===== src/rtl/vme_wr_axi_bridge_if.sv =====
// Bundles the VME write command/data/ack signals and the AXI4 AW/W/B write channels.
// master: the bridge side; slave: the store plus memory interconnect side.
interface vme_wr_axi_bridge_if #(
  parameter int ADDR_W = 32,
  parameter int DATA_W = 64,
  parameter int LEN_W  = 8
);
  logic                  io_vme_wr_cmd_ready;
  logic                  io_vme_wr_cmd_valid;
  logic [ADDR_W-1:0]     io_vme_wr_cmd_bits_addr;
  logic [LEN_W-1:0]      io_vme_wr_cmd_bits_len;
  logic                  io_vme_wr_data_ready;
  logic                  io_vme_wr_data_valid;
  logic [DATA_W-1:0]     io_vme_wr_data_bits_data;
  logic                  io_vme_wr_ack;
  logic                  m_axi_awvalid;
  logic                  m_axi_awready;
  logic [ADDR_W-1:0]     m_axi_awaddr;
  logic [7:0]            m_axi_awlen;
  logic [2:0]            m_axi_awsize;
  logic [1:0]            m_axi_awburst;
  logic [3:0]            m_axi_awid;
  logic                  m_axi_wvalid;
  logic                  m_axi_wready;
  logic [DATA_W-1:0]     m_axi_wdata;
  logic [DATA_W/8-1:0]   m_axi_wstrb;
  logic                  m_axi_wlast;
  logic                  m_axi_bvalid;
  logic                  m_axi_bready;
  logic [1:0]            m_axi_bresp;

  modport master (
    output io_vme_wr_cmd_ready, io_vme_wr_data_ready, io_vme_wr_ack,
    input  io_vme_wr_cmd_valid, io_vme_wr_cmd_bits_addr, io_vme_wr_cmd_bits_len,
    input  io_vme_wr_data_valid, io_vme_wr_data_bits_data,
    output m_axi_awvalid, m_axi_awaddr, m_axi_awlen, m_axi_awsize, m_axi_awburst, m_axi_awid,
    input  m_axi_awready,
    output m_axi_wvalid, m_axi_wdata, m_axi_wstrb, m_axi_wlast,
    input  m_axi_wready,
    input  m_axi_bvalid, m_axi_bresp,
    output m_axi_bready
  );

  modport slave (
    input  io_vme_wr_cmd_ready, io_vme_wr_data_ready, io_vme_wr_ack,
    output io_vme_wr_cmd_valid, io_vme_wr_cmd_bits_addr, io_vme_wr_cmd_bits_len,
    output io_vme_wr_data_valid, io_vme_wr_data_bits_data,
    input  m_axi_awvalid, m_axi_awaddr, m_axi_awlen, m_axi_awsize, m_axi_awburst, m_axi_awid,
    output m_axi_awready,
    input  m_axi_wvalid, m_axi_wdata, m_axi_wstrb, m_axi_wlast,
    output m_axi_wready,
    output m_axi_bvalid, m_axi_bresp,
    input  m_axi_bready
  );
endinterface


===== src/rtl/vme_wr_axi_bridge.sv =====
// Converts one VME write burst at a time into AXI4 AW/W/B transactions, acking on B.
// Optional macro VME_WR_BRESP_CHK_EN adds a sticky error flag and first-failing address.
module vme_wr_axi_bridge #(
  parameter int ADDR_W = 32,
  parameter int DATA_W = 64,
  parameter int LEN_W  = 8,
  parameter int AXI_ID = 0
) (
  input  logic                clock,
  input  logic                reset,
  vme_wr_axi_bridge_if.master bus
`ifdef VME_WR_BRESP_CHK_EN
  ,
  output logic                io_err,
  output logic [ADDR_W-1:0]   io_err_addr
`endif
);

  typedef enum logic [1:0] {IDLE = 2'd0, ADDR = 2'd1, DATA = 2'd2, RESP = 2'd3} state_t;

  localparam logic [LEN_W-1:0] LEN_ONE = LEN_W'(1'b1);

  state_t              state_q, state_d;
  logic [ADDR_W-1:0]   addr_q, addr_d;
  logic [LEN_W-1:0]    len_q, len_d;
  logic [LEN_W-1:0]    cnt_q, cnt_d;
  logic                awvalid_q, awvalid_d;

  logic in_data_s;
  logic wlast_s;
  logic w_fire_s;
  logic b_fire_s;

  assign in_data_s = (state_q == DATA);
  assign wlast_s   = in_data_s & (cnt_q == len_q);
  assign w_fire_s  = bus.m_axi_wvalid & bus.m_axi_wready;
  // bready is only high in RESP, so a bvalid coinciding with the last W beat waits a cycle
  assign b_fire_s  = (state_q == RESP) & bus.m_axi_bvalid;

  assign bus.io_vme_wr_cmd_ready  = (state_q == IDLE);
  assign bus.io_vme_wr_data_ready = in_data_s & bus.m_axi_wready;
  assign bus.io_vme_wr_ack        = b_fire_s;
  assign bus.m_axi_awvalid        = awvalid_q;
  assign bus.m_axi_awaddr         = addr_q;
  assign bus.m_axi_awlen          = 8'(len_q);
  assign bus.m_axi_awsize         = 3'($clog2(DATA_W / 8));
  assign bus.m_axi_awburst        = 2'b01;
  assign bus.m_axi_awid           = 4'(AXI_ID);
  assign bus.m_axi_wvalid         = in_data_s & bus.io_vme_wr_data_valid;
  assign bus.m_axi_wdata          = bus.io_vme_wr_data_bits_data;
  assign bus.m_axi_wstrb          = '1;
  assign bus.m_axi_wlast          = wlast_s;
  assign bus.m_axi_bready         = (state_q == RESP);

  // Next-state logic for the burst FSM and its command/counter registers.
  always_comb begin
    state_d   = state_q;
    addr_d    = addr_q;
    len_d     = len_q;
    cnt_d     = cnt_q;
    awvalid_d = awvalid_q;
    case (state_q)
      IDLE: begin
        if (bus.io_vme_wr_cmd_valid) begin
          addr_d    = bus.io_vme_wr_cmd_bits_addr;
          len_d     = bus.io_vme_wr_cmd_bits_len;
          cnt_d     = '0;
          awvalid_d = 1'b1;
          state_d   = ADDR;
        end else begin
          state_d   = IDLE;
        end
      end
      ADDR: begin
        if (bus.m_axi_awready) begin
          awvalid_d = 1'b0;
          state_d   = DATA;
        end else begin
          state_d   = ADDR;
        end
      end
      DATA: begin
        if (w_fire_s) begin
          // The counter holds on the last beat so len=all-ones never wraps
          if (wlast_s) begin
            state_d = RESP;
          end else begin
            cnt_d   = cnt_q + LEN_ONE;
          end
        end else begin
          state_d = DATA;
        end
      end
      RESP: begin
        if (bus.m_axi_bvalid) begin
          state_d = IDLE;
        end else begin
          state_d = RESP;
        end
      end
      default: begin
        state_d   = IDLE;
        awvalid_d = 1'b0;
      end
    endcase
  end

  // Burst FSM state and command registers.
  always_ff @(posedge clock or posedge reset) begin
    if (reset) begin
      state_q   <= IDLE;
      addr_q    <= '0;
      len_q     <= '0;
      cnt_q     <= '0;
      awvalid_q <= 1'b0;
    end else begin
      state_q   <= state_d;
      addr_q    <= addr_d;
      len_q     <= len_d;
      cnt_q     <= cnt_d;
      awvalid_q <= awvalid_d;
    end
  end

`ifdef VME_WR_BRESP_CHK_EN
  logic              err_q, err_d;
  logic [ADDR_W-1:0] err_addr_q, err_addr_d;

  // Sticky error flag; only the first failing burst's address is kept.
  always_comb begin
    err_d      = err_q;
    err_addr_d = err_addr_q;
    if (b_fire_s && (bus.m_axi_bresp != 2'b00) && !err_q) begin
      err_d      = 1'b1;
      err_addr_d = addr_q;
    end else begin
      err_d      = err_q;
    end
  end

  // Error status registers, cleared only by reset.
  always_ff @(posedge clock or posedge reset) begin
    if (reset) begin
      err_q      <= 1'b0;
      err_addr_q <= '0;
    end else begin
      err_q      <= err_d;
      err_addr_q <= err_addr_d;
    end
  end

  assign io_err      = err_q;
  assign io_err_addr = err_addr_q;
`else
  logic unused_bresp_s;
  assign unused_bresp_s = ^bus.m_axi_bresp;
`endif

endmodule


===== src/flat_wrapper.sv =====
// flat-port wrapper written by rule: the top's interface ports become plain ports
module vme_wr_axi_bridge_flat 
#(
  parameter int ADDR_W = 32,
  parameter int DATA_W = 64,
  parameter int LEN_W  = 8,
  parameter int AXI_ID = 0
)
  (clock, reset, bus_io_vme_wr_cmd_ready, bus_io_vme_wr_data_ready, bus_io_vme_wr_ack, bus_io_vme_wr_cmd_valid, bus_io_vme_wr_cmd_bits_addr, bus_io_vme_wr_cmd_bits_len, bus_io_vme_wr_data_valid, bus_io_vme_wr_data_bits_data, bus_m_axi_awvalid, bus_m_axi_awaddr, bus_m_axi_awlen, bus_m_axi_awsize, bus_m_axi_awburst, bus_m_axi_awid, bus_m_axi_awready, bus_m_axi_wvalid, bus_m_axi_wdata, bus_m_axi_wstrb, bus_m_axi_wlast, bus_m_axi_wready, bus_m_axi_bvalid, bus_m_axi_bresp, bus_m_axi_bready);
  vme_wr_axi_bridge_if #(.ADDR_W(ADDR_W), .DATA_W(DATA_W), .LEN_W(LEN_W)) bus_i ();
  input  logic clock;
  input  logic reset;
  output wire logic [$bits(bus_i.io_vme_wr_cmd_ready)-1:0] bus_io_vme_wr_cmd_ready;
  output wire logic [$bits(bus_i.io_vme_wr_data_ready)-1:0] bus_io_vme_wr_data_ready;
  output wire logic [$bits(bus_i.io_vme_wr_ack)-1:0] bus_io_vme_wr_ack;
  input wire logic [$bits(bus_i.io_vme_wr_cmd_valid)-1:0] bus_io_vme_wr_cmd_valid;
  input wire logic [$bits(bus_i.io_vme_wr_cmd_bits_addr)-1:0] bus_io_vme_wr_cmd_bits_addr;
  input wire logic [$bits(bus_i.io_vme_wr_cmd_bits_len)-1:0] bus_io_vme_wr_cmd_bits_len;
  input wire logic [$bits(bus_i.io_vme_wr_data_valid)-1:0] bus_io_vme_wr_data_valid;
  input wire logic [$bits(bus_i.io_vme_wr_data_bits_data)-1:0] bus_io_vme_wr_data_bits_data;
  output wire logic [$bits(bus_i.m_axi_awvalid)-1:0] bus_m_axi_awvalid;
  output wire logic [$bits(bus_i.m_axi_awaddr)-1:0] bus_m_axi_awaddr;
  output wire logic [$bits(bus_i.m_axi_awlen)-1:0] bus_m_axi_awlen;
  output wire logic [$bits(bus_i.m_axi_awsize)-1:0] bus_m_axi_awsize;
  output wire logic [$bits(bus_i.m_axi_awburst)-1:0] bus_m_axi_awburst;
  output wire logic [$bits(bus_i.m_axi_awid)-1:0] bus_m_axi_awid;
  input wire logic [$bits(bus_i.m_axi_awready)-1:0] bus_m_axi_awready;
  output wire logic [$bits(bus_i.m_axi_wvalid)-1:0] bus_m_axi_wvalid;
  output wire logic [$bits(bus_i.m_axi_wdata)-1:0] bus_m_axi_wdata;
  output wire logic [$bits(bus_i.m_axi_wstrb)-1:0] bus_m_axi_wstrb;
  output wire logic [$bits(bus_i.m_axi_wlast)-1:0] bus_m_axi_wlast;
  input wire logic [$bits(bus_i.m_axi_wready)-1:0] bus_m_axi_wready;
  input wire logic [$bits(bus_i.m_axi_bvalid)-1:0] bus_m_axi_bvalid;
  input wire logic [$bits(bus_i.m_axi_bresp)-1:0] bus_m_axi_bresp;
  output wire logic [$bits(bus_i.m_axi_bready)-1:0] bus_m_axi_bready;
  assign bus_io_vme_wr_cmd_ready = bus_i.io_vme_wr_cmd_ready;
  assign bus_io_vme_wr_data_ready = bus_i.io_vme_wr_data_ready;
  assign bus_io_vme_wr_ack = bus_i.io_vme_wr_ack;
  assign bus_i.io_vme_wr_cmd_valid = bus_io_vme_wr_cmd_valid;
  assign bus_i.io_vme_wr_cmd_bits_addr = bus_io_vme_wr_cmd_bits_addr;
  assign bus_i.io_vme_wr_cmd_bits_len = bus_io_vme_wr_cmd_bits_len;
  assign bus_i.io_vme_wr_data_valid = bus_io_vme_wr_data_valid;
  assign bus_i.io_vme_wr_data_bits_data = bus_io_vme_wr_data_bits_data;
  assign bus_m_axi_awvalid = bus_i.m_axi_awvalid;
  assign bus_m_axi_awaddr = bus_i.m_axi_awaddr;
  assign bus_m_axi_awlen = bus_i.m_axi_awlen;
  assign bus_m_axi_awsize = bus_i.m_axi_awsize;
  assign bus_m_axi_awburst = bus_i.m_axi_awburst;
  assign bus_m_axi_awid = bus_i.m_axi_awid;
  assign bus_i.m_axi_awready = bus_m_axi_awready;
  assign bus_m_axi_wvalid = bus_i.m_axi_wvalid;
  assign bus_m_axi_wdata = bus_i.m_axi_wdata;
  assign bus_m_axi_wstrb = bus_i.m_axi_wstrb;
  assign bus_m_axi_wlast = bus_i.m_axi_wlast;
  assign bus_i.m_axi_wready = bus_m_axi_wready;
  assign bus_i.m_axi_bvalid = bus_m_axi_bvalid;
  assign bus_i.m_axi_bresp = bus_m_axi_bresp;
  assign bus_m_axi_bready = bus_i.m_axi_bready;
  vme_wr_axi_bridge #(.ADDR_W(ADDR_W), .DATA_W(DATA_W), .LEN_W(LEN_W), .AXI_ID(AXI_ID)) u_core (.clock(clock), .reset(reset), .bus(bus_i));
endmodule

===== config.mk =====
export PLATFORM = ihp-sg13g2
export DESIGN_NAME = vme_wr_axi_bridge_flat
export DESIGN_NICKNAME = d
export VERILOG_FILES = /design/src/rtl/vme_wr_axi_bridge_if.sv /design/src/rtl/vme_wr_axi_bridge.sv /design/src/flat_wrapper.sv
export SDC_FILE = /design/constraint.sdc
export NUM_CORES = 1
export LEC_CHECK = 0
export BUFFER_PORTS_ARGS = -buffer_cell sg13g2_buf_2
export CAP_MARGIN = 20
export CORE_ASPECT_RATIO = 1.5
export CORE_UTILIZATION = 41
export DETAILED_ROUTE_END_ITERATION = 16
export PLACE_DENSITY = 0.89
export SYNTH_ARGS = -nofsm -noshare
export SYNTH_HDL_FRONTEND = slang
export SYNTH_SLANG_ARGS = --single-unit
export TNS_END_PERCENT = 10

===== constraint.sdc =====
create_clock -name clock -period 1.5 [get_ports clock]
set_clock_uncertainty 0.1 [all_clocks]
set_input_delay 0.15 -clock clock [delete_from_list [all_inputs] [get_ports clock]]
set_output_delay 0.15 -clock clock [all_outputs]
set_load 0.005 [all_outputs]

* Word level (Yosys, flattened, before mapping)
Index checks and enable logic that the tools add are counted. Widths: inputs -> output; s select.
Storage, ports and cells: register bits 51, latch bits 0, bits in writable memories 0, memory bits (read-only) 0, input port bits 113, output and inout port bits 128, word-level logic and storage cells 39, memories kept 0
Operators by class: add/subtract/negate cells 1, multiply operators 0, div/mod/pow operators 0, magnitude comparators 0, eq/ne operators 9, shift-type cells 0, mux-type cells 13, bitwise gates (word level) 5, reduce and logical (&&, ||, !) cells 6
Operators by type and width (number):
- $mux 8 | 3
- $pmux 8 s2 | 1
- $add 8x1->8 const B | 1
- $eq 8x8->1 | 1
- $mux 2 | 4
- $pmux 2 s4 | 1
- $ne 2x2->1 const B | 3
- $and 1x1->1 | 5
- $eq 2x2->1 const B | 2
- $reduce_and 4->1 | 1
- $reduce_bool 2->1 | 2
- $mux 1 | 3
- $ne 3x3->1 const B | 1
- $reduce_and 3->1 | 1
- $eq 2x1->1 const B | 1
- $logic_not 2->1 | 1
- $ne 2x1->1 const B | 1
- $pmux 1 s2 | 1
- $reduce_and 2->1 | 1

* Depth between registers and ports, before layout
Gate-level depths: netlist of the first run.
word-level depth 5, gate-level depth with buffers 7, gate-level depth less buffers 5

* Least setup slack after synthesis of the first run
Ideal clock, no wire load.
path type register to register, from reg u_core.cnt_q[0], to reg u_core.cnt_q[1], library setup time 0.122 ns, arrival time 0.947 ns, data required time 1.278 ns, path slack 0.331 ns, stages on the path, launching flop included 7, buffers on the path 1, period minus slack after synthesis 1.169 ns, path through dfrbpq_1 xnor2_1 nand4_1 nor4_2 or2_1 buf_8 o21ai_1
On the way: longest elaborated chain between the ends 4, elaborated cells on any way between the ends 8, classes of those cells 1 x add/sub; 2 x eq/ne; 3 x mux; 1 x bitwise; 1 x reduce/logical
RTL lines:
- start, declared | RTL line vme_wr_axi_bridge.sv:26 | logic [LEN_W-1:0] cnt_q, cnt_d;
- start signal, assigned | RTL line vme_wr_axi_bridge.sv:120 | cnt_q <= cnt_d;
- $add 8x1->8 / $eq 8x8->1 (equally long branches) | RTL line vme_wr_axi_bridge.sv:88, vme_wr_axi_bridge.sv:35
- $mux 8 / $and 1x1->1 (equally long branches) | RTL line vme_wr_axi_bridge.sv:85, vme_wr_axi_bridge.sv:35
- $mux 8 / $ne 2x2->1 (equally long branches)
- $pmux 8 s2 / $reduce_and 4->1 (equally long branches)
Several ways; a longest one is shown, not always the timed one. The select of a mux whose other input is x is not followed. A chain may end at the register's enable or synchronous reset.

* Worst setup path in the final report of the first run
from reg u_core.cnt_q[3], to out bus_m_axi_wlast
On the way: longest elaborated chain between the ends 2
RTL lines:
- $eq 8x8->1 | RTL line vme_wr_axi_bridge.sv:35 | assign wlast_s = in_data_s & (cnt_q == len_q);
- $and 1x1->1 | RTL line vme_wr_axi_bridge.sv:35
- end, declared | RTL line flat_wrapper.sv:31 | output wire logic [$bits(bus_i.m_axi_wlast)-1:0] bus_m_axi_wlast;
Every way passes these cells.

==> impl_metrics.yaml, run 1 <==
outcome:
  run_status: "completed"
layout:
  drive_gt1_share_pct: 31.8
  nFillCells: 564
  finalInstanceArea_sq_um: 5920
  antenna_cells: 0
  final_common_cell: "buf_2"
  synthToLayoutAreaGrowth_pct: 27.0
  regArea_sq_um: 2500
  layout_common_cells: "buf_2, dfrbpq_1, mux2_1, dlygate4sd3_1"
  nets: 459
  instances_no_fill: 349
  multi_input_area_sq_um: 1460
pwr:
  peakVddDrop_mv: 6.43
  p_sw_mw: 1.13
  swShare_pct: 23.0
  internal_power_mw: 3.79
  seqPwrFrac_pct: 59.1
  p_per_area_nw_per_um2: 832
  p_clk_share_pct: 10.7
  total_leakage_power_nw: 379
  power_frac_comb_pct: 30.2
critical_path:
  cpPeakStageDelay_ps: 240
  critical_path_arrival_ps: 1110
  setup.worst_path.class: "flop to output port"
  critPathLaunchType: "flop"
  end_kind: "output port"
  worstPathMaxFanout: 6
  worstPathRequired_ps: 1250
  cp_slowest_cell: "nor4_2"
  path_cells: "xnor2_1 > nand4_1 > nor4_2 > buf_2"
sta:
  slew_violations: 0
  fin_crit_sh_pct: 90.5
  hold_viol_final: 0
  max_slew_margin_pct: 90.6
  setup_viol: 0
  grt_setup_unrepaired: "false"
  min_period_ps: 1360
  tns_ps: 0
  fmax_mhz: 736
  drv_fanout: 0
  tightest_slew_ps: 235
floorplan:
  placementRows: 34
  ios: 241
  chipHeight_um: 166
  dieArea_sq_um: 20200
  tap_cells: 0
  start_util_pct: 42.0
  core_area_sq_um: 11100
  die_w_um: 122
clock_tree:
  cts_buffers: 9
  postCtsSetupBuffers: 0
  clkTransAtPathRegs_ps: 50
  worstSkewPairLatency_ps: 240
  cts_tree: "done"
  cts_root_buf: "buf_4"
  h-tree-depth: 3
  cts_sinks: 51
  ctsResizeCount: 0
  cts_max_path_buffers: 2
  cts_hold_buf: 21
global_routing:
  grt_pass1_wl_um: 13800
  grt_remaining_overflow: 0
  grt_util_all_layers_pct: 6.25
  grt_max_degree: 9
  grt_pass1_vias: 1959
  antenna_found_initial: 0
detailed_routing:
  vias_per_cell: 5.56
  vias: 1939
  first_iter_violations: 92
  totalWireLength_um: 10500
  routedWlPerCell_um: 30.2
  antenna_left: 0
  drc: 0
  drt_pass1_iterations: 4
worst_hold_path:
  min_path_type: "input pin to flop"
placed_design:
  dp_cells: 296
  dp_hpwl_um: 7400
  routabilityCongestion: 0.504
  io_buffer_count: 93
  placed_area_sq_um: 5130
yosys:
  netlist_instances: 254
  synth_ff_type: "dfrbpq_1"
  syn_area_sq_um: 4660
  yosysUniqueCellTypes: 30
  yosys_warnings: 1
  ys_ff_latch: 51
  ys_seq_area_share_pct: 53.6
  synth_area_per_cell_sq_um: 18.4
run:
  maxCapViolCount: 0
-- cells by family after synthesis --
logic type,Yosys count,synth area share [%]
AOI/OAI and AO/OA,23,4.82
xor gates and xnor gates,8,2.49
buffers and inverters,90,14.9
DFF,51,53.6
muxes,40,15.6
other,2,0.311
and+or+nand+nor,40,8.32
-- power by group through the flow --
stage	sequential, mW	combinational [mW]	clock (mW)
after floorplan	2.90	0.795	0
after global placement	2.90	1.39	0
after detailed placement	2.93	1.41	0
after CTS	2.90	1.46	0.539
after global routing	2.96	1.62	0.590
final	2.91	1.49	0.526
-- worst max-delay path: cells and delay by family (launching register included) --
family,cells,cell delay (ps)
AND/OR/NAND/NOR,2,390
flip-flops,1,230
buffers and inverters,1,140
XOR/XNOR,1,110
-- final timing paths --
path,startpoint,endpoint,slack [ps],cells after the start
worst min-delay path,bus_io_vme_wr_cmd_bits_addr[2],u_core.bus.m_axi_awaddr[2],10,2
max in group asynchronous,reset,u_core.cnt_q[3],700,4
min in group asynchronous,reset,u_core.bus.m_axi_awaddr[31],200,2
worst max-delay path,u_core.cnt_q[3],bus_m_axi_wlast,140,4
worst min register to register,u_core.bus.m_axi_awaddr[8],u_core.bus.m_axi_awaddr[8],220,1
worst max register to register,u_core.state_q[1],u_core.cnt_q[3],170,6
-- layout make-up --
type | count | share of cell area [%]
sequential | 51 | 42.2
timing repair buffer | 154 | 28.3
multi-input combinational | 111 | 24.6
clock buffer | 9 | 2.21
tie | 17 | 2.08
clock inverter | 5 | 0.459
inverter | 2 | 0.184
-- registers in the layout (all words and copies together) (netlist names) --
register                  flops
u_core.bus.m_axi_awlen        8
u_core.bus.m_axi_awvalid      1
u_core.state_q                2
u_core.cnt_q                  8
u_core.bus.m_axi_awaddr      32
-- routing by layer --
metal | track usage [%] | wire length [um] | vias up
Metal1 | - | - | 976
Metal2 | 16.5 | 6220 | 895
Metal3 | 8.66 | 4060 | 66
Metal4 | 0.504 | 255 | 2
Metal5 | 0 | 1 | -
-- cell usage after synthesis, types with 3 or more instances --
master    instances  area [sq um]
mux2_1           40           726
buf_1            81           588
o21ai_1          17           154
a21o_1            3          38.1
nand3_1           4          36.3
buf_2             4          36.3
and2_1            5          45.4
dfrbpq_1         51          2500
nand2b_1          8          72.6
xnor2_1           7           102
nand2_1           8          58.1
-- per-stage QoR --
step                util (%)  power [mW]  setup slack, ps  hold slack [ps]
floorplan                  -        3.69              150              175
global placement        46.2        4.28              255              200
detailed placement      46.2        4.34              205              200
CTS                     50.7        4.90              129            0.211
global route            53.3        5.17             32.2            -11.3
finish                  53.3        4.93              142             13.0
Note: power is estimated with default switching activity, not from simulation.
==> inputs of run 2 (changes only) <==
--- a/config.mk
+++ b/config.mk
@@ -8,9 +8,9 @@
 export BUFFER_PORTS_ARGS = -buffer_cell sg13g2_buf_2
 export CAP_MARGIN = 20
 export CORE_ASPECT_RATIO = 1.5
-export CORE_UTILIZATION = 41
+export CORE_UTILIZATION = 30
 export DETAILED_ROUTE_END_ITERATION = 16
-export PLACE_DENSITY = 0.89
+export PLACE_DENSITY = 0.7
 export SYNTH_ARGS = -nofsm -noshare
 export SYNTH_HDL_FRONTEND = slang
 export SYNTH_SLANG_ARGS = --single-unit
==> run 2 against run 1 <==
Effect of this change:
- flip-flop and latch count is the same
- largest power group unchanged
- power increased by 3.3%
- largest cell class unchanged
- clock-buffer cell count is the same
- cell area fell by 9.3%
==> impl_metrics.yaml, run 2 (same netlist as run 1, synthesis figures left out) <==
critical_path:
  reg2reg_slack_ps: 170
  end_kind: "output port"
  critical_path_arrival_ps: 1120
  r2r-end: "u_core.cnt_q[7]"
  crit_path_start: "u_core.cnt_q[4]"
  setup.worst_path.class: "flop to output port"
  r2r-start: "u_core.cnt_q[4]"
  reg2reg_depth: 7
  critPathLaunchType: "flop"
  worstPathRequired_ps: 1250
  worstPathMaxFanout: 7
global_routing:
  grt_pass1_wl_um: 14300
  grt_remaining_overflow: 0
  antenna_found_initial: 0
  grt_pass1_vias: 1892
  grt_util_all_layers_pct: 5.12
  grt_max_degree: 9
detailed_routing:
  drt_pass1_iterations: 4
  drc: 0
  first_iter_violations: 68
  antenna_left: 0
  totalWireLength_um: 9650
  vias: 1736
  routedWlPerCell_um: 30.9
  vias_per_cell: 5.56
worst_hold_path:
  min_from: "bus_io_vme_wr_cmd_bits_addr[19]"
  hold_depth: 2
  min_to: "u_core.bus.m_axi_awaddr[19]"
  min_path_type: "input pin to flop"
sta:
  tns_ps: 0
  hold_viol_final: 0
  min_period_ps: 1370
  max_slew_margin_pct: 91.2
  drv_fanout: 0
  tightest_slew_ps: 220
  fmax_mhz: 733
  fin_crit_sh_pct: 91.0
  hold_ws_ps: 64.8
  fin_ws_ps: 135
  slew_violations: 0
  grt_setup_unrepaired: "false"
  setup_viol: 0
clock_tree:
  cts_sinks: 51
  cts_max_path_buffers: 2
  worstSkewPairLatency_ps: 170
  cts_root_buf: "buf_8"
  clkTransAtPathRegs_ps: 30
  h-tree-depth: 3
  cts_buffers: 9
  cts_tree: "done"
pwr:
  total_leakage_power_nw: 651
  total_power_mw: 5.09
  peakVddDrop_mv: 7.39
  p_per_area_nw_per_um2: 947
layout:
  nets: 422
  post-route-util_pct: 35.1
  drive_gt1_share_pct: 36.5
  layout_common_cells: "buf_2, dfrbpq_1, mux2_1, o21ai_1, buf_1"
  nFillCells: 991
  finalInstanceArea_sq_um: 5370
  antenna_cells: 0
  instances_no_fill: 312
  largest_register_ffs: 32
  synthToLayoutAreaGrowth_pct: 15.2
  final_common_cell: "buf_2"
floorplan:
  tap_cells: 0
  start_util_pct: 30.5
  die_w_um: 137
  chipHeight_um: 188
  dieArea_sq_um: 25700
  core_area_sq_um: 15300
  ios: 241
  placementRows: 40
outcome:
  run_status: "completed"
placed_design:
  preCtsSetupSlack_ps: 180
  dp_hpwl_um: 7980
  dp_cells: 297
  routabilityCongestion: 0.536
  io_buffer_count: 93
  placed_area_sq_um: 5130
run:
  maxCapViolCount: 0
## run 2: changes by cell type in the layout (fill, tap and decap cells not counted)
| cell | previous run | this run |
|---|---|---|
| buf_4 | 9 | 0 |
| buf_8 | 2 | 10 |
| buf_2 | 96 | 100 |
| dlygate4sd3_1 | 39 | 0 |
| buf_1 | 17 | 16 |
## run 2: how the worst max path moves through the flow
stage               slack, ps                         end
finish                    130             bus_m_axi_wlast
global route               20             bus_m_axi_wlast
CTS                        50             bus_m_axi_wlast
detailed placement        180             u_core.cnt_q[1]
global placement          220             u_core.cnt_q[2]
floorplan                 150  u_core.bus.m_axi_awaddr[0]
## run 2: worst max-delay path, cell delays in order (launching register included)
cell and delay [ps]:
dfrbpq_1 250, xnor2_1 120, nand3_1 140, nor4_2 170, buf_2 170, buf_2 100
## run 2: area by class of cell
cell class / instances / area [sq um] / area share, %
tie: 17 / 123 / 2.30
multi-input combinational: 111 / 1460 / 27.1
clock inverter: 5 / 27.2 / 0.506
inverter: 2 / 10.9 / 0.203
timing repair buffer: 117 / 1050 / 19.5
sequential: 51 / 2500 / 46.5
clock buffer: 9 / 212 / 3.95
## run 2: routing by layer
metal	routed length [um]	vias up	track usage [%]
Metal5	0	-	0
Metal4	263	0	0.612
Metal3	4230	46	7.79
Metal2	5150	784	12.8
Metal1	-	906	-
## run 2: timing repair
action,CTS,global route
endpoints found under the setup margin,1,1
resized for setup,1,0
setup buffers,0,1
hold buffers,0,0
pin swaps,0,1
## run 2: power breakdown
group          internal [mW]  switching, mW
clock                  0.451          0.336
sequential              2.67          0.242
combinational          0.851          0.541
